`config.mk`:
```
export PLATFORM = asap7
export DESIGN_NAME = reg_bank
export DESIGN_NICKNAME = d
export VERILOG_FILES = /design/src/rtl/reg_bank.sv
export SDC_FILE = /design/constraint.sdc
export NUM_CORES = 1
export LEC_CHECK = 0
export BUFFER_PORTS_ARGS = -buffer_cell BUFx4_ASAP7_75t_R
export CAP_MARGIN = 20
export CELL_PAD_IN_SITES_DETAIL_PLACEMENT = 2
export CELL_PAD_IN_SITES_GLOBAL_PLACEMENT = 2
export CORE_MARGIN = 2
export CORE_UTILIZATION = 43
export CORNER = WC
export CTS_BUF_LIST = BUFx8_ASAP7_75t_R
export DETAILED_ROUTE_END_ITERATION = 8
export GPL_TIMING_DRIVEN = 0
export MAX_ROUTING_LAYER = M5
export PLACE_DENSITY_LB_ADDON = 0.15
export SYNTH_ARGS = -nofsm -noshare
export SYNTH_HDL_FRONTEND = slang
export SYNTH_SLANG_ARGS = --single-unit
```
`constraint.sdc`:
```
# times in ps, capacitances in fF
create_clock -name clk_in -period 380 [get_ports clk_in]
set_clock_uncertainty 15 [all_clocks]
set_input_delay 38 -clock clk_in [delete_from_list [all_inputs] [get_ports clk_in]]
set_output_delay 38 -clock clk_in [all_outputs]
set_load 5 [all_outputs]
```
`src/rtl/reg_bank.sv`:
```
// ---------------------------------------------------------------------------
// reg_bank -- register file with writeback port, two registered read ports
// and a pending-write scoreboard used for hazard detection.
//
// Optional feature macro: REG_BYPASS_EN
//   defined   : a same-cycle writeback is forwarded into a read port
//               addressing the same register, and that port's hazard term
//               is masked for the cycle.
//   undefined : read ports capture the pre-write register contents and the
//               hazard term stays asserted until the pending bit clears.
//
// Ports
//   clk_in      single clock, all state on rising edge
//   RST         asynchronous active-low reset
//   en_in       writeback enable
//   addr_in     writeback destination register
//   data_in     writeback data
//   rd_addr_a   read port A index
//   rd_addr_b   read port B index
//   issue_en    an instruction with a register destination issues this cycle
//   issue_addr  destination register of the issued instruction
//   data_a      registered read data, port A
//   data_b      registered read data, port B
//   hazard      combinational: a read port addresses an outstanding write
//   pending     scoreboard, bit i = write to register i outstanding
// ---------------------------------------------------------------------------
module reg_bank #(
    parameter int DATA_WIDTH     = 16,
    parameter int REG_ADDR_WIDTH = 4
) (
    input  logic                              clk_in,
    input  logic                              RST,
    input  logic                              en_in,
    input  logic        [REG_ADDR_WIDTH-1:0]  addr_in,
    input  logic signed [DATA_WIDTH-1:0]      data_in,
    input  logic        [REG_ADDR_WIDTH-1:0]  rd_addr_a,
    input  logic        [REG_ADDR_WIDTH-1:0]  rd_addr_b,
    input  logic                              issue_en,
    input  logic        [REG_ADDR_WIDTH-1:0]  issue_addr,
    output logic signed [DATA_WIDTH-1:0]      data_a,
    output logic signed [DATA_WIDTH-1:0]      data_b,
    output logic                              hazard,
    output logic        [2**REG_ADDR_WIDTH-1:0] pending
);

    localparam int NUM_REGS = 2**REG_ADDR_WIDTH;

    logic signed [DATA_WIDTH-1:0] regs [NUM_REGS];
    logic [NUM_REGS-1:0]          pending_next;
    logic                         fwd_a;
    logic                         fwd_b;

`ifdef REG_BYPASS_EN
    assign fwd_a = en_in && (addr_in == rd_addr_a);
    assign fwd_b = en_in && (addr_in == rd_addr_b);
`else
    assign fwd_a = 1'b0;
    assign fwd_b = 1'b0;
`endif

    always_ff @(posedge clk_in or negedge RST) begin
        if (!RST) begin
            for (int i = 0; i < NUM_REGS; i++) begin
                regs[i] <= '0;
            end
        end else if (en_in) begin
            regs[addr_in] <= data_in;
        end
    end

    always_ff @(posedge clk_in or negedge RST) begin
        if (!RST) begin
            data_a <= '0;
            data_b <= '0;
        end else begin
            data_a <= fwd_a ? data_in : regs[rd_addr_a];
            data_b <= fwd_b ? data_in : regs[rd_addr_b];
        end
    end

    // Set is applied after clear so a new writer issued to the register
    // being written back keeps the bit set.
    always_comb begin
        pending_next = pending;
        if (en_in) begin
            pending_next[addr_in] = 1'b0;
        end
        if (issue_en) begin
            pending_next[issue_addr] = 1'b1;
        end
    end

    always_ff @(posedge clk_in or negedge RST) begin
        if (!RST) begin
            pending <= '0;
        end else begin
            pending <= pending_next;
        end
    end

    assign hazard = (pending[rd_addr_a] && !fwd_a) ||
                    (pending[rd_addr_b] && !fwd_b);

endmodule

```
`asap7_excerpts/config.mk`:
```
# Excerpt of asap7/config.mk
# The design's config.mk overrides what is set with ?=.
export DONT_USE_CELLS          = *x1p*_ASAP7* *xp*_ASAP7*
export DONT_USE_CELLS          += SDF* ICG*
export IO_PLACER_H             ?= M4
export IO_PLACER_V             ?= M5
export MIN_ROUTING_LAYER       ?= M2
export MIN_CLK_ROUTING_LAYER   ?= M4
export MAX_ROUTING_LAYER       ?= M7
```
`asap7_excerpts/tech.lef`:
```
# Excerpt of asap7/lef/asap7_tech_1x_201209.lef
LAYER M1
  TYPE ROUTING ;
  DIRECTION VERTICAL ;
  PITCH 0.036 ;
  WIDTH 0.018 ;
END M1
LAYER M2
  TYPE ROUTING ;
  DIRECTION HORIZONTAL ;
  WIDTH 0.018 ;
  PITCH 0.045 0.036 ;
END M2
LAYER M3
  TYPE ROUTING ;
  DIRECTION VERTICAL ;
  PITCH 0.036 ;
  WIDTH 0.018 ;
END M3
LAYER M4
  TYPE ROUTING ;
  DIRECTION HORIZONTAL ;
  PITCH 0.048 ;
  WIDTH 0.024 ;
END M4
LAYER M5
  TYPE ROUTING ;
  DIRECTION VERTICAL ;
  PITCH 0.048 ;
  WIDTH 0.024 ;
END M5
LAYER M6
  TYPE ROUTING ;
  DIRECTION HORIZONTAL ;
  PITCH 0.064 ;
  WIDTH 0.032 ;
END M6
LAYER M7
  TYPE ROUTING ;
  DIRECTION VERTICAL ;
  PITCH 0.064 ;
  WIDTH 0.032 ;
  TYPE ROUTING ;
  DIRECTION VERTICAL ;
END M7
# Excerpt of asap7/lef/asap7sc7p5t_28_R_1x_220121a.lef
SITE asap7sc7p5t
  CLASS CORE ;
  SIZE 0.054 BY 0.270 ;
END asap7sc7p5t
```
`asap7_excerpts/setRC.tcl`:
```
# Excerpt of asap7/setRC.tcl
# Resistance in kohm and capacitance in fF, per um of wire. Final timing uses extracted values instead.
set_layer_rc -layer M2 -resistance 4.62311E-02 -capacitance 1.84542E-01
set_layer_rc -layer M3 -resistance 3.63251E-02 -capacitance 1.53955E-01
set_layer_rc -layer M4 -resistance 2.03083E-02 -capacitance 1.89434E-01
set_layer_rc -layer M5 -resistance 1.93005E-02 -capacitance 1.71593E-01
set_layer_rc -layer M6 -resistance 1.18619E-02 -capacitance 1.76146E-01
set_layer_rc -layer M7 -resistance 1.25311E-02 -capacitance 1.47030E-01
set_wire_rc -signal -resistance 3.23151E-02 -capacitance 1.73323E-01
set_wire_rc -clock -resistance 5.13971E-02 -capacitance 1.44549E-01
```
`asap7_excerpts/cells.lib`:
```
/* Excerpt of the cell library that the flow read, with its values unchanged. It holds, for a
   selection of cell families, the type with the most total area after synthesis (run 1). Some cells
   of the worst setup path after layout (run 1) are included. Delay tables are given for some arcs
   of that path. Further tables are examples, with their first few index points only. Units and
   nominal conditions, the same in each file, are given once. Other cells, attributes and tables are
   omitted. */
/* asap7/lib/NLDM/asap7sc7p5t_AO_RVT_SS_nldm_211120.lib.gz */
library (asap7sc7p5t_AO_RVT_SS_nldm_211120) {
  delay_model : table_lookup;
  capacitive_load_unit (1,ff);
  leakage_power_unit : "1pW";
  time_unit : "1ps";
  voltage_unit : "1V";
  input_threshold_pct_fall : 50;
  input_threshold_pct_rise : 50;
  nom_temperature : 100;
  nom_voltage : 0.63;
  output_threshold_pct_fall : 50;
  output_threshold_pct_rise : 50;
  slew_lower_threshold_pct_fall : 10;
  slew_lower_threshold_pct_rise : 10;
  slew_upper_threshold_pct_fall : 90;
  slew_upper_threshold_pct_rise : 90;
  operating_conditions (PVT_0P63V_100C) {
    process : 1;
    temperature : 100;
    voltage : 0.63;
  }
  cell (AO21x1_ASAP7_75t_R) {
    area : 0.08748;
    leakage_power () {
      value : 1595.57;
    }
    pin (Y) {
      direction : output;
      function : "(A1 * A2) + (B)";
      max_capacitance : 46.08;
    }
    pin (A1) {
      direction : input;
      capacitance : 0.514506;
    }
    pin (A2) {
      direction : input;
      capacitance : 0.528252;
    }
    pin (B) {
      direction : input;
      capacitance : 0.529141;
    }
  }
}
/* asap7/lib/NLDM/asap7sc7p5t_INVBUF_RVT_SS_nldm_220122.lib.gz */
library (asap7sc7p5t_INVBUF_RVT_SS_nldm_211120) {
  lu_table_template (delay_template_7x7_x1) {
    variable_1 : input_net_transition;
    variable_2 : total_output_net_capacitance;
  }
  cell (BUFx6f_ASAP7_75t_R) {
    area : 0.1458;
    pin (Y) {
      direction : output;
      function : "A";
      max_capacitance : 184.32;
      timing () {
        related_pin : "A";
        timing_sense : positive_unate;
        timing_type : combinational;
        cell_fall (delay_template_7x7_x1) {
          index_1 ("5, 10, 20, 40, 80, 160, 320");
          index_2 ("2.88, 5.76, 11.52, 23.04, 46.08, 92.16, 184.32");
          values ( \
            "23.4347, 26.8166, 32.4494, 42.4492, 61.4884, 99.0754, 174.014", \
            "25.3251, 28.6431, 34.2268, 44.2316, 63.2571, 100.827, 175.808", \
            "28.8082, 32.1925, 37.8381, 47.8333, 66.8814, 104.484, 179.415", \
            "35.6888, 39.0962, 44.7122, 54.6717, 73.7153, 111.175, 186.126", \
            "45.8207, 49.4843, 55.4354, 65.6246, 84.6795, 122.125, 197.015", \
            "59.1864, 63.2342, 69.599, 80.1976, 99.4632, 136.81, 211.456", \
            "76.2117, 80.7925, 87.8708, 99.0524, 118.571, 156.154, 230.7" \
          );
        }
      }
    }
    pin (A) {
      direction : input;
      capacitance : 1.11924;
    }
  }
}
/* asap7/lib/NLDM/asap7sc7p5t_OA_RVT_SS_nldm_211120.lib.gz */
library (asap7sc7p5t_OA_RVT_SS_nldm_211120) {
  cell (OA211x2_ASAP7_75t_R) {
    area : 0.11664;
    leakage_power () {
      value : 2244.72;
    }
    pin (Y) {
      direction : output;
      function : "(A1 * B * C) + (A2 * B * C)";
      max_capacitance : 92.16;
    }
    pin (A1) {
      direction : input;
      capacitance : 0.452518;
    }
    pin (A2) {
      direction : input;
      capacitance : 0.481403;
    }
    pin (B) {
      direction : input;
      capacitance : 0.364942;
    }
    pin (C) {
      direction : input;
      capacitance : 0.375156;
    }
  }
}
/* asap7/lib/NLDM/asap7sc7p5t_SEQ_RVT_SS_nldm_220123.lib */
library (asap7sc7p5t_SEQ_RVT_SS_nldm_220123) {
  lu_table_template (delay_template_7x7) {
    variable_1 : input_net_transition;
    variable_2 : total_output_net_capacitance;
  }
  power_lut_template (passive_power_template_7x1) {
    variable_1 : input_transition_time;
  }
  cell (DFFASRHQNx1_ASAP7_75t_R) {
    area : 0.37908;
    leakage_power () {
      value : 4004.39;
    }
    pin (QN) {
      direction : output;
      function : "IQN";
      max_capacitance : 46.08;
      timing () {
        related_pin : "CLK";
        timing_sense : non_unate;
        timing_type : rising_edge;
        cell_rise (delay_template_7x7) {
          index_1 ("5, 10, 20, 40, 80, 160, 320");
          index_2 ("0.72, 1.44, 2.88, 5.76, 11.52, 23.04, 46.08");
          values ( \
            "75.4111, 83.5419, 97.0244, 119.339, 158.132, 232.379, 380.235", \
            "77.2531, 85.3986, 98.8772, 121.191, 159.987, 234.236, 382.081", \
            "80.9714, 89.1247, 102.605, 124.919, 163.711, 237.961, 385.814", \
            "87.9139, 96.0466, 109.524, 131.846, 170.7, 245.036, 392.446", \
            "98.813, 106.946, 120.426, 142.748, 181.592, 255.913, 403.476", \
            "114.235, 122.371, 135.837, 158.144, 196.988, 271.286, 418.959", \
            "135.732, 143.872, 157.338, 179.663, 218.5, 292.651, 440.443" \
          );
        }
      }
    }
    pin (CLK) {
      direction : input;
      capacitance : 0.433982;
      internal_power () {
        when : "(!D * !RESETN * !SETN * !QN)";
        rise_power (passive_power_template_7x1) {
          index_1 ("5, 10, 20");
          values ( \
            "0.212268, 0.210696, 0.208206" \
          );
        }
      }
    }
    pin (D) {
      direction : input;
      capacitance : 0.527811;
    }
    pin (RESETN) {
      direction : input;
      capacitance : 0.704025;
    }
    pin (SETN) {
      direction : input;
      capacitance : 1.02641;
    }
    ff (IQN,IQNN) {
      clear : "!SETN";
      clocked_on : "CLK";
      next_state : "!D";
      preset : "!RESETN";
    }
  }
}
/* asap7/lib/NLDM/asap7sc7p5t_SIMPLE_RVT_SS_nldm_211120.lib.gz */
library (asap7sc7p5t_SIMPLE_RVT_SS_nldm_211120) {
  cell (NAND2x1_ASAP7_75t_R) {
    area : 0.08748;
    leakage_power () {
      value : 1019.9;
    }
    pin (Y) {
      direction : output;
      function : "(!A) + (!B)";
      max_capacitance : 46.08;
    }
    pin (A) {
      direction : input;
      capacitance : 0.924899;
    }
    pin (B) {
      direction : input;
      capacitance : 0.924444;
    }
  }
  cell (NOR2x1_ASAP7_75t_R) {
    area : 0.08748;
    leakage_power () {
      value : 1352.53;
    }
    pin (Y) {
      direction : output;
      function : "(!A * !B)";
      max_capacitance : 46.08;
    }
    pin (A) {
      direction : input;
      capacitance : 0.940205;
    }
    pin (B) {
      direction : input;
      capacitance : 0.955654;
    }
  }
}
```
Yosys cells after proc, flatten, opt, wreduce, memory -nomap -nowiden. Index checks and enable logic that the tools add are counted.

Bitwise gates (word level): 6. Mux-type cells: 19. Magnitude comparators: 10. Reduce and logical (&&, ||, !) cells: 4.

Operators with widths (number): 256-bit bitwise mux (1); 16-bit binary-select mux with 4-bit select (2); 16-bit two-way mux (7); 16-bit demux with 4-bit select (1); 4-bit by 5-bit < comparator with 1-bit output, second input constant (4); 16-bit AND (1); 16-bit NOT (1); 16-bit OR (1); 5-bit >= comparator, second input constant (3); 4-bit NOT with 5-bit output (3); 1-bit binary-select mux with 4-bit select (2); 1-bit demux with 4-bit select (2); 4-bit by 1-bit >= comparator with 1-bit output, second input constant (2); 5-bit by 1-bit < comparator with 1-bit output, second input constant (1); 1-bit two-way mux (4); 1-bit logical AND (3); 1-bit logical OR (1).

Input bits: 36. Word-level logic and storage cells: 58. Output and inout bits: 49. Flip-flop bits (word level): 304.

Logic depth before layout (Yosys ltp). Gate-level depths: netlist (run 1).

Depth in word-level cells: 9. Depth in mapped cells: 8. Gate-level depth less buffers: 5.

Worst setup path before layout (run 1). No wires, ideal clock.

Kind: register to output. Start: reg pending[6]. End: out hazard. Cell stages (with the launch flop): 6. Setup slack: -27.5 ps. Arrival time: 354.5 ps. Data required time: 327.0 ps. Buffers on the path: 0. Cell sequence: DFFASRHQNx1 INVx1 OA211x2 OR4x1 AND4x1 AO221x1.

Word-level cells in the longest chain between the ends: 3. Elaborated cells between the ends (all ways): 5. Those cells by class: 4 x mux; 1 x reduce/logical.

Ends and longest elaborated chain: start: declaration (line 43) `output logic [2**REG_ADDR_WIDTH-1:0] pending`; start signal: assignment (line 97) `pending <= pending_next;`; 1-bit binary-select mux with 4-bit select (on tied branches) (line 101, 102); 1-bit two-way mux (on tied branches) (line 101, 102); 1-bit logical OR (*) (line 101) `assign hazard = (pending[rd_addr_a] && !fwd_a) ||`; end: declaration (line 42) `output logic hazard,`.

Every way passes the cells marked *; elsewhere a longest branch is shown, timed or not. The select of a mux whose other input is x is not followed.

Worst setup path in the final report (run 1).
Start: reg pending[7]. End: out hazard.

Same word-level chain as after synthesis.

Use of the excerpt's cells after synthesis (run 1).
Cells by type: DFFASRHQNx1 (number 304, area of all instances 115.240 sq um); AO21x1 (number 372, area of all instances 32.543 sq um); OA211x2 (number 236, area of all instances 27.527 sq um); NAND2x1 (number 256, area of all instances 22.395 sq um); NOR2x1 (number 241, area of all instances 21.083 sq um); BUFx6f (number 2, area of all instances 0.292 sq um); types not in the excerpt (18) (number 613, area of all instances 47.487 sq um); all cells (number 2024, area of all instances 266.566 sq um).

Slew, load and delay along the final worst setup path (run 1). With extracted wires. A load is pins plus wire; the timer also models wire resistance, so a delay can differ from the table's value at that load.

Kind: register to output. Launch clock arrival: 125.3 ps.

Arcs: DFFASRHQNx1 (timing arc CLK to QN, edges rise to rise, wire delay to the input 0.0 ps, input slew 22.2 ps, load 2.31 fF, cell delay 97.9 ps); NAND2x1 (timing arc B to Y, edges rise to fall, wire delay to the input 0.3 ps, input slew 54.7 ps, load 0.51 fF, cell delay 17.8 ps); OA211x2 (timing arc B to Y, edges fall to fall, wire delay to the input 0.1 ps, input slew 19.4 ps, load 0.58 fF, cell delay 53.6 ps); OR4x1 (timing arc D to Y, edges fall to fall, wire delay to the input 0.0 ps, input slew 20.0 ps, load 0.80 fF, cell delay 60.4 ps); AND4x1 (timing arc D to Y, edges fall to fall, wire delay to the input 0.1 ps, input slew 23.1 ps, load 0.66 fF, cell delay 29.5 ps); AO221x2 (timing arc C to Y, edges fall to fall, wire delay to the input 0.0 ps, input slew 12.3 ps, load 2.79 fF, cell delay 62.4 ps); BUFx6f (timing arc A to Y, edges fall to fall, wire delay to the input 0.6 ps, input slew 30.6 ps, load 5.85 fF, cell delay 35.2 ps).

Arrival time: 484.8 ps. Data required time: 327.0 ps. Setup slack: -157.8 ps.

==> reports/qor.yml, run 1 <==
drt:
  m2_length_mm: 3.583
  viasPerCell: 8.167
  routed_wl_mm: 9.845
  routed-wl-m3_mm: 4.740
  vias: 22452
  postRouteAntennaNets: 0
  drt_iter0_drc: 616
  routed-wl-m4_mm: 1.253
  wl_per_cell_um: 3.581
  firstDrtPassIters: 4
  drc: 0
worst_setup_path:
  path_max_fanout: 2
  criticalPathCategory: "flip-flop to output port"
  reg2reg_depth: 5
  setup.worst_path.start_class: "flip-flop"
  worst_ep_required_time_ps: 327
  crit_arrival_ps: 485
  critical_path.top_delay_family: "compound AO/OA/AOI/OAI gates"
  path_cells: "NAND2x1, OA211x2, OR4x1, AND4x1, AO221x2, BUFx6f"
  critical_path.slowest_cell: "DFFASRHQNx1"
  crit_buf_inv: 1
  cp_num_cells: 6
  slowest_delay_ps: 98
  endpoint_kind: "output port"
placed_design:
  dpl_cell_area_um2: 294.8
  dp_hpwl_mm: 7.123
  port_buffers: 80
  gp_congestion: 0.6986
  dp_cells: 2592
floorplanning:
  die-area_um2: 835.1
  initial_core_util_pct: 43.68
  ios: 85
  core-area_um2: 610.3
  die_h_um: 28.90
  die-width_um: 28.90
  rows: 91
sta:
  setup_slack_ps: -157.8
  setup_tns_ps: -184.8
  slew_headroom_pct: 26.09
  worstMarginPinSlew_ps: 236.5
  finalHoldViolations: 0
  max_freq_ghz: 1.859
  period_share_pct: 141.5
  rsz0062_at_grt: "true"
  fin_crit_ps: 537.8
  maxSlewViolCount: 0
  setup_viol: 3
pwr:
  seqPwrFrac_pct: 39.9
  p_clk_share_pct: 26.2
  internal_power_mw: 1.733
  p_per_area_mw_per_mm2: 8372
  leakagePower_nw: 2859
  peakVddDrop_mv: 2.854
  swShare_pct: 33.58
  power_frac_comb_pct: 33.9
  net-switching-power_uw: 877.8
cells_and_area:
  num-fill-cells: 4199
  antenna_cells: 0
  sequential_cell_area_um2: 115.2
  final_layout_size_suffix_gt1_share_pct: 30.15
  fin_cells: 2749
  finalNetCount: 2569
  multiInputGateArea_um2: 126.4
  fin_area_um2: 312.2
  syn_to_final_growth_pct: 17.13
clock_tree:
  clk_root_buffer_cell: "BUFx8"
  cts_tree: "done"
  htreeDepth: 2
  cts_buffers: 42
  cts.path.max_buffers: 3
  clk_latency_ps: 126
  cts.clk_slew.worst_paths_ps: 22
  cts_sinks: 304
status:
  status: "finished, violations left"
  violations: "negative setup slack"
synth:
  synth_cells: 2024
  async_reset_ff_share_pct: 100.0
  ys_warn_count: 1
  seq_area_frac_synth_pct: 43.23
  synth_area_um2: 266.6
  synth-seq-cells: 304
  synth.avg_cell_area_um2: 0.1317
  synth-main-ff-cell: "DFFASRHQNx1"
  ys_types: 24
grt:
  grtUsageTotal_pct: 17.94
  grt_max_degree: 95
  first_global_vias: 20659
  grt_pass1_wl_mm: 13.79
  grt-ovfl-total: 0
hold_path:
  min_delay_path_depth: 4
  hold_path.class: "input pin to flip-flop"
run:
  max_cap_violations: 0
routing by layer:
layer  share of wire (%)  global-route usage (%)
M6                     0                       -
M2                    36                   32.03
M3                    48                   28.24
M4                    13                   4.343
M7                     0                       -
M5                   2.7                   2.542
registers in the layout, summed over array words and instances, names as in the netlist:
name / cells
regs: 256
pending: 16
data_b: 16
data_a: 16
power by group through the flow:
stage / clock (mW) / combinational (mW) / sequential (mW)
after global routing: 0.713 / 0.916 / 1.05
final: 0.685 / 0.885 / 1.04
after floorplan: 0 / 0.656 / 1.03
after CTS: 0.683 / 0.868 / 1.04
after detailed placement: 0 / 0.834 / 1.06
after global placement: 0 / 0.815 / 1.06
layout make-up:
cell class | instances | area share [%]
clock buffer | 55 | 3.082
inverter | 196 | 2.825
tie | 304 | 4.259
timing repair buffer | 162 | 5.132
tap | 182 | 1.700
sequential | 304 | 36.91
buffer | 183 | 5.207
clock inverter | 23 | 0.3923
multi-input combinational | 1340 | 40.49
worst min-delay path, stage by stage:
cell and delay, ps:
BUFx2 24, BUFx4 39, BUFx2 37, AO21x1 33
cell families (layout without fill, tap and decap cells):
family	after synthesis	in the layout	share of synthesized area, %
DFF	304	304	43.23
AOI/OAI and AO/OA	709	709	26.68
other	1	304	0.01641
buffers and inverters	379	619	9.331
and+or+nand+nor	631	631	20.74
cell usage after synthesis, types with 2 or more instances:
cell type    count  area share (%)
DFFASRHQNx1    304              43
OR3x1           73             2.4
BUFx6f           2            0.11
OAI22x1          9            0.49
AND4x1           2           0.077
AO32x1           7            0.31
BUFx12f         11             1.1
AND3x1          21            0.69
BUFx3           26            0.85
OA211x2        236              10
AOI221x1         2            0.15
AND2x2          34             1.1
NOR2x1         241             7.9
INVx1          194             3.2
OA21x2          82             3.1
NAND2x1        256             8.4
AO21x1         372              12
BUFx2          137             3.7
OR4x1            4            0.15
BUFx4f           7            0.31
through the flow:
step                      hold WS [ps]  utilization, %  power, mW  worst slack [ps]
final                            8.691           51.16      2.614            -157.8
after global routing             1.917           51.16      2.682            -173.7
after CTS                        1.149           51.11      2.592            -160.0
after detailed placement         28.27           48.31      1.891            -115.2
after global placement           79.20           48.07      1.872            -207.4
after floorplan                 -5.248               -      1.690            -8.502
worst paths after layout:
kind | start | end | slack, ps
setup / recovery | pending[7]$_DFF_PN0_ | hazard | -158
hold / removal | data_in[3] | regs[35]$_DFFE_PN0P_ | 9
setup reg to reg | regs[96]$_DFFE_PN0P_ | data_a[0]$_DFF_PN0_ | 9
hold reg to reg | regs[190]$_DFFE_PN0P_ | regs[190]$_DFFE_PN0P_ | 89
max in group asynchronous | RST | regs[49]$_DFFE_PN0P_ | 173
min in group asynchronous | RST | regs[249]$_DFFE_PN0P_ | 23
layout by cell type (no fill, tap or decap), drive strengths merged, types with 9 or more instances in the layout:
master     instances
AND2              34
AND3              21
AO21             372
BUF              400
DFFASRHQN        304
INV              219
NAND2            256
NOR2             241
OA21              82
OA211            236
OAI22              9
OR3               73
TIEHI            304
timing repair:
item                                    in CTS  in global routing
endpoints found under the hold margin      416                  3
pin swaps                                    2                  2
setup buffers                               12                  0
endpoints found under the setup margin       5                 10
hold buffers                                66                  1
(Power assumes the default switching activity.)
==> inputs of run 2 (changes only) <==
CORE_UTILIZATION = 46   (was 43)
GPL_TIMING_DRIVEN = 1   (was 0)
clock period = 662 ps   (was 380 ps; I/O delays follow)
==> run 2 against run 1 <==
Net effect: the flow now finishes without violations; design area is 5.7% lower; worst setup slack gained 220 ps; routed wire length fell by 19%.
==> reports/qor.yml, run 2 (synthesis results as in run 1) <==
status:
  status: "completed"
sta:
  max_freq_ghz: 1.665
  finalHoldViolations: 0  # unchanged
  setup_viol: 0  # -3
  setup_tns_ps: 0  # +184.8 ps
  worstMarginPinSlew_ps: 280.3  # +43.78 ps
  slew_headroom_pct: 12.41  # -14 points
  whs_ps: 8.279  # -0.4120 ps
  setup_slack_ps: 61.22  # +219.0 ps
  maxSlewViolCount: 0  # unchanged
  rsz0062_at_grt: "false"
  fin_crit_ps: 600.8
  period_share_pct: 90.75
clock_tree:
  cts.clk_slew.worst_paths_ps: 21  # about the same
  clk_root_buffer_cell: "BUFx8"
  cts_sinks: 304  # unchanged
  cts.path.max_buffers: 3  # unchanged
  cts_setup_buffers: 0  # -12
  holdBufCountCts: 24  # -64%
  cts_tree: "done"
  clk_latency_ps: 123  # -2 ps
  htreeDepth: 2  # unchanged
  cts_buffers: 42  # unchanged
placed_design:
  dp_hpwl_mm: 4.976  # -30%
  dp_cells: 2449  # -5.5%
  gp_congestion: 0.6199  # -11%
  dp_slack_ps: 118.1  # +233.3 ps
  dpl_cell_area_um2: 282.0  # -4.3%
  port_buffers: 84  # +5.0%
hold_path:
  min_delay_path_depth: 3  # -1
  worstHoldStart: "issue_addr[0]"
  holdPathEnd: "pending[13]$_DFF_PN0_"
  hold_path.class: "input pin to flip-flop"
drt:
  viasPerCell: 8.031  # -1.7%
  postRouteAntennaNets: 0  # unchanged
  drc: 0  # unchanged
  wl_per_cell_um: 3.124  # -13%
  routed_wl_mm: 7.960  # -19%
  vias: 20462  # -8.9%
  routed-wl-m4_um: 757  # -40%
  m2_length_mm: 2.993  # -16%
  drt_iter0_drc: 550  # -11%
  firstDrtPassIters: 4  # unchanged
  routed-wl-m3_mm: 4.053  # -14%
floorplanning:
  die-area_um2: 788.0  # -5.6%
  initial_core_util_pct: 46.79  # +3.1 points
  die_h_um: 28.07  # -2.9%
  core-area_um2: 569.7  # -6.7%
  ios: 85  # unchanged
  die-width_um: 28.07  # -2.9%
  rows: 88  # -3.3%
worst_setup_path:
  setup.worst_path.start_class: "flip-flop"
  criticalPathCategory: "flip-flop to output port"
  timing.rr.start: "regs[77]$_DFFE_PN0P_"
  reg2reg_depth: 5  # unchanged
  path_max_fanout: 4  # +2
  r2r_slack_ps: 303  # +294 ps
  worst_ep_required_time_ps: 581  # +254 ps
  crit_arrival_ps: 520  # +35 ps
  regToRegEndpoint: "data_a[13]$_DFF_PN0_"
  endpoint_kind: "output port"
cells_and_area:
  final_cell_mix: "372 x AO21x1, 304 x DFFASRHQNx1, 304 x TIEHIx1"
  num-fill-cells: 3929  # -6.4%
  final_layout_size_suffix_gt1_share_pct: 24.03  # -6.1 points
  fin_area_um2: 294.4  # -5.7%
  largest_register_ffs: 256  # unchanged
  largest-register: "regs"
  finalNetCount: 2378  # -7.4%
  utilization_pct: 51.67  # +0.52 points
  final_common_cell: "AO21x1"
  syn_to_final_growth_pct: 10.43
  antenna_cells: 0  # unchanged
  fin_cells: 2548  # -7.3%
grt:
  first_global_vias: 19011  # -8.0%
  grt-ovfl-total: 0  # unchanged
  grt_max_degree: 89  # -6.3%
  grtUsageTotal_pct: 15.31  # -2.6 points
  grt_pass1_wl_mm: 11.66  # -15%
pwr:
  peakVddDrop_mv: 1.143  # -60%
  leakagePower_nw: 2569  # -10%
  p_total_mw: 1.438  # -45%
  p_per_area_mw_per_mm2: 4887  # -42%
run:
  max_cap_violations: 0  # unchanged
==> run 2: changes by cell type in the layout (fill, tap and decap cells not counted), moves of 5 or more <==
cell,change
BUFx12f,-12
BUFx2,-165
BUFx3,-23
BUFx4,+9
BUFx4f,-7
BUFx5,+11
INVx1,+8
INVx2,-5
==> run 2: final cells by class <==
type / instances / area [µm²] / area share (%)
multi-input cells: 1340 / 126.4 / 42.94
tie cells: 304 / 13.30 / 4.517
repair buffers: 154 / 15.22 / 5.171
clock buffers: 54 / 9.448 / 3.210
flip-flops and latches: 304 / 115.2 / 39.15
well taps: 176 / 5.132 / 1.744
clock inverters: 20 / 0.9477 / 0.3220
inverters: 196 / 8.661 / 2.942
==> run 2: worst max-delay path by stage <==
stage                               start  depth (start not counted)  endpoint  slack [ps]
floorplan            pending[6]$_DFF_PN0_                          5    hazard         226
global placement             rd_addr_a[2]                          7    hazard         121
detailed placement           rd_addr_a[2]                          7    hazard         118
CTS                 pending[11]$_DFF_PN0_                          6    hazard          62
global route         pending[5]$_DFF_PN0_                          6    hazard          46
finish               pending[5]$_DFF_PN0_                          6    hazard          61
==> run 2: layer usage <==
| metal | track usage (%) | vias to the layer above | share of wire (%) |
|---|---|---|---|
| M6 | - | 0 | 0 |
| M5 | 1.821 | 0 | 2.0 |
| M3 | 24.98 | 1155 | 51 |
| M7 | - | - | 0 |
| M4 | 2.596 | 120 | 9.5 |
| M1 | - | 7132 | - |
| M2 | 27.60 | 12055 | 38 |
==> run 2: where the power goes <==
group,internal (mW),leakage [nW],total (mW),switching [mW]
Combinational,0.242,1630,0.456,0.212
Sequential,0.508,753,0.602,0.0937
Clock,0.219,187,0.381,0.161
==> run 2: critical path, cell delays in order (launching register included) <==
cell and delay [ps]:
DFFASRHQNx1 120, NAND2x1 22, OA211x2 58, OR4x1 59, AND4x1 31, AO221x1 54
BUFx4 53
==> inputs of run 3 (changes only) <==
CORE_UTILIZATION = 45   (was 46)
==> run 3 against run 2 <==
Net effect: total power up 0.23%; non-clock buffer count increased by 4; routed wire length grew 0.64%; hold slack improved by 2.6 ps; clock power rose by 1%; first-iteration DRC count up 10%; sequential share of layout area down 0.068 points; core utilization down 1.1 points; count of clock-buffer cells in the layout up 2; die area up 1.9%; fmax is 0.36% higher.
==> reports/qor.yml, run 3 (synthesis results as in run 1) <==
sta:
  worstMarginPinSlew_ps: 269.0  # -11.32 ps
  maxSlewViolCount: 0  # unchanged
  setup_viol: 0  # unchanged
  slew_headroom_pct: 15.94  # +3.5 points
  finalHoldViolations: 0  # unchanged
  period_share_pct: 90.43  # -0.32 points
  fin_crit_ps: 598.6  # -2.151 ps
  rsz0062_at_grt: "false"
  max_freq_ghz: 1.670  # +0.36%
  setup_tns_ps: 0  # unchanged
drt:
  routed-wl-m4_um: 791  # +4.5%
  drc: 0  # unchanged
  m2_length_mm: 3.002  # +0.30%
  routed_wl_mm: 8.011  # +0.64%
  wl_per_cell_um: 3.138  # +0.44%
  viasPerCell: 8.074  # +0.54%
  firstDrtPassIters: 4  # unchanged
  postRouteAntennaNets: 0  # unchanged
  drt_iter0_drc: 606  # +10%
  vias: 20612  # +0.73%
  routed-wl-m3_mm: 4.065  # +0.30%
cells_and_area:
  largest_register_ffs: 256  # unchanged
  fin_area_um2: 294.9  # +0.17%
  sequential_cell_area_um2: 115.2  # unchanged
  num-fill-cells: 3959  # +0.76%
  fin_cells: 2553  # +0.20%
  finalNetCount: 2382  # +0.17%
  final_common_cell: "AO21x1"
  multiInputGateArea_um2: 126.4  # unchanged
  syn_to_final_growth_pct: 10.62
  antenna_cells: 0  # unchanged
  final_cell_mix: "372 x AO21x1, 304 x DFFASRHQNx1, 304 x TIEHIx1"
  largest-register: "regs"
  final_layout_size_suffix_gt1_share_pct: 24.17  # +0.14 points
floorplanning:
  initial_core_util_pct: 45.75  # -1.0 points
  die-width_um: 28.34  # +0.95%
  die-area_um2: 803.0  # +1.9%
  die_h_um: 28.34  # +0.95%
  rows: 89  # +1.1%
  ios: 85  # unchanged
  core-area_um2: 582.6  # +2.3%
clock_tree:
  holdBufCountCts: 24  # unchanged
  cts.path.max_buffers: 3  # unchanged
  cts_buffers: 42  # unchanged
  clk_latency_ps: 122  # about the same
  cts_tree: "done"
  clk_root_buffer_cell: "BUFx8"
  cts_setup_buffers: 0  # unchanged
  cts.clk_slew.worst_paths_ps: 22  # about the same
  htreeDepth: 2  # unchanged
  cts_sinks: 304  # unchanged
grt:
  grtUsageTotal_pct: 15.30  # -0.019 points
  grt_pass1_wl_mm: 11.66  # about the same
  grt-ovfl-total: 0  # unchanged
  first_global_vias: 19002  # -0.047%
  grt_max_degree: 76  # -15%
hold_path:
  hold_path.class: "input pin to flip-flop"
worst_setup_path:
  setup.worst_path.start_class: "flip-flop"
  critical_path.slowest_cell: "DFFASRHQNx1"
  r2r_slack_ps: 300  # -3 ps
  path_max_fanout: 3  # -1
  path_cells: "INVx1, OA211x2, OR4x1, AND4x1, AO221x1, BUFx4"
  slowest_delay_ps: 104  # -15 ps
  crit_buf_inv: 2  # +1
  crit_arrival_ps: 517  # -2 ps
  criticalPathCategory: "flip-flop to output port"
  worst_ep_required_time_ps: 581  # about the same
  endpoint_kind: "output port"
  critical_path.top_delay_family: "compound AO/OA/AOI/OAI gates"
run:
  max_cap_violations: 0  # unchanged
pwr:
  p_per_area_mw_per_mm2: 4890  # about the same
  peakVddDrop_mv: 1.212  # +6.0%
  leakagePower_nw: 2574  # +0.21%
  p_total_mw: 1.442  # +0.23%
placed_design:
  dp_cells: 2454  # +0.20%
  dp_hpwl_mm: 5.034  # +1.2%
  dpl_cell_area_um2: 282.3  # about the same
  port_buffers: 84  # unchanged
  gp_congestion: 0.6021  # -2.9%
status:
  status: "completed"
## run 3: power by group
part           switching, mW  leakage [nW]  internal [mW]
Clock                  0.159           193          0.227
Sequential            0.0930           753          0.508
Combinational          0.211          1630          0.241
## run 3: worst paths after layout
| kind | startpoint | to | depth (start not counted) |
|---|---|---|---|
| worst max-delay path | pending[10]$_DFF_PN0_ | hazard | 6 |
| worst min-delay path | issue_addr[2] | pending[12]$_DFF_PN0_ | 3 |
| worst max register to register | regs[70]$_DFFE_PN0P_ | data_a[6]$_DFF_PN0_ | 5 |
| worst min register to register | pending[6]$_DFF_PN0_ | pending[6]$_DFF_PN0_ | 1 |
| max in group asynchronous | RST | regs[225]$_DFFE_PN0P_ | 4 |
| min in group asynchronous | RST | regs[252]$_DFFE_PN0P_ | 4 |
## run 3: area by class of cell
type,instances,share of cell area (%)
inverter,196,2.937
clock inverter,17,0.2769
clock buffer,56,3.323
multi-input combinational,1340,42.87
tap,178,1.760
timing repair buffer,158,5.241
sequential,304,39.08
tie,304,4.510
## run 3: worst min-delay path, delay by kind of cell
kind / cells / cell delay (ps)
buffers and inverters: 2 / 67
AOI/OAI and AO/OA: 1 / 36
## run 3: stage by stage
stage / setup WS, ps / utilization (%) / hold WS [ps]
global route: 49.28 / 50.61 / 1.536
detailed placement: 120.6 / 48.44 / 70.12
global placement: 118.6 / 48.44 / 71.82
CTS: 59.93 / 50.58 / 2.022
finish: 63.37 / 50.61 / 10.86
floorplan: 226.3 / - / 22.95
## run 3: routing by layer
metal,part of all wire (%),vias to the layer above,GRT usage (%)
M1,-,7139,-
M6,0,0,-
M2,37,12143,27.22
M3,51,1194,25.34
M7,0,-,-
M5,1.9,0,1.666
M4,9.9,136,2.620
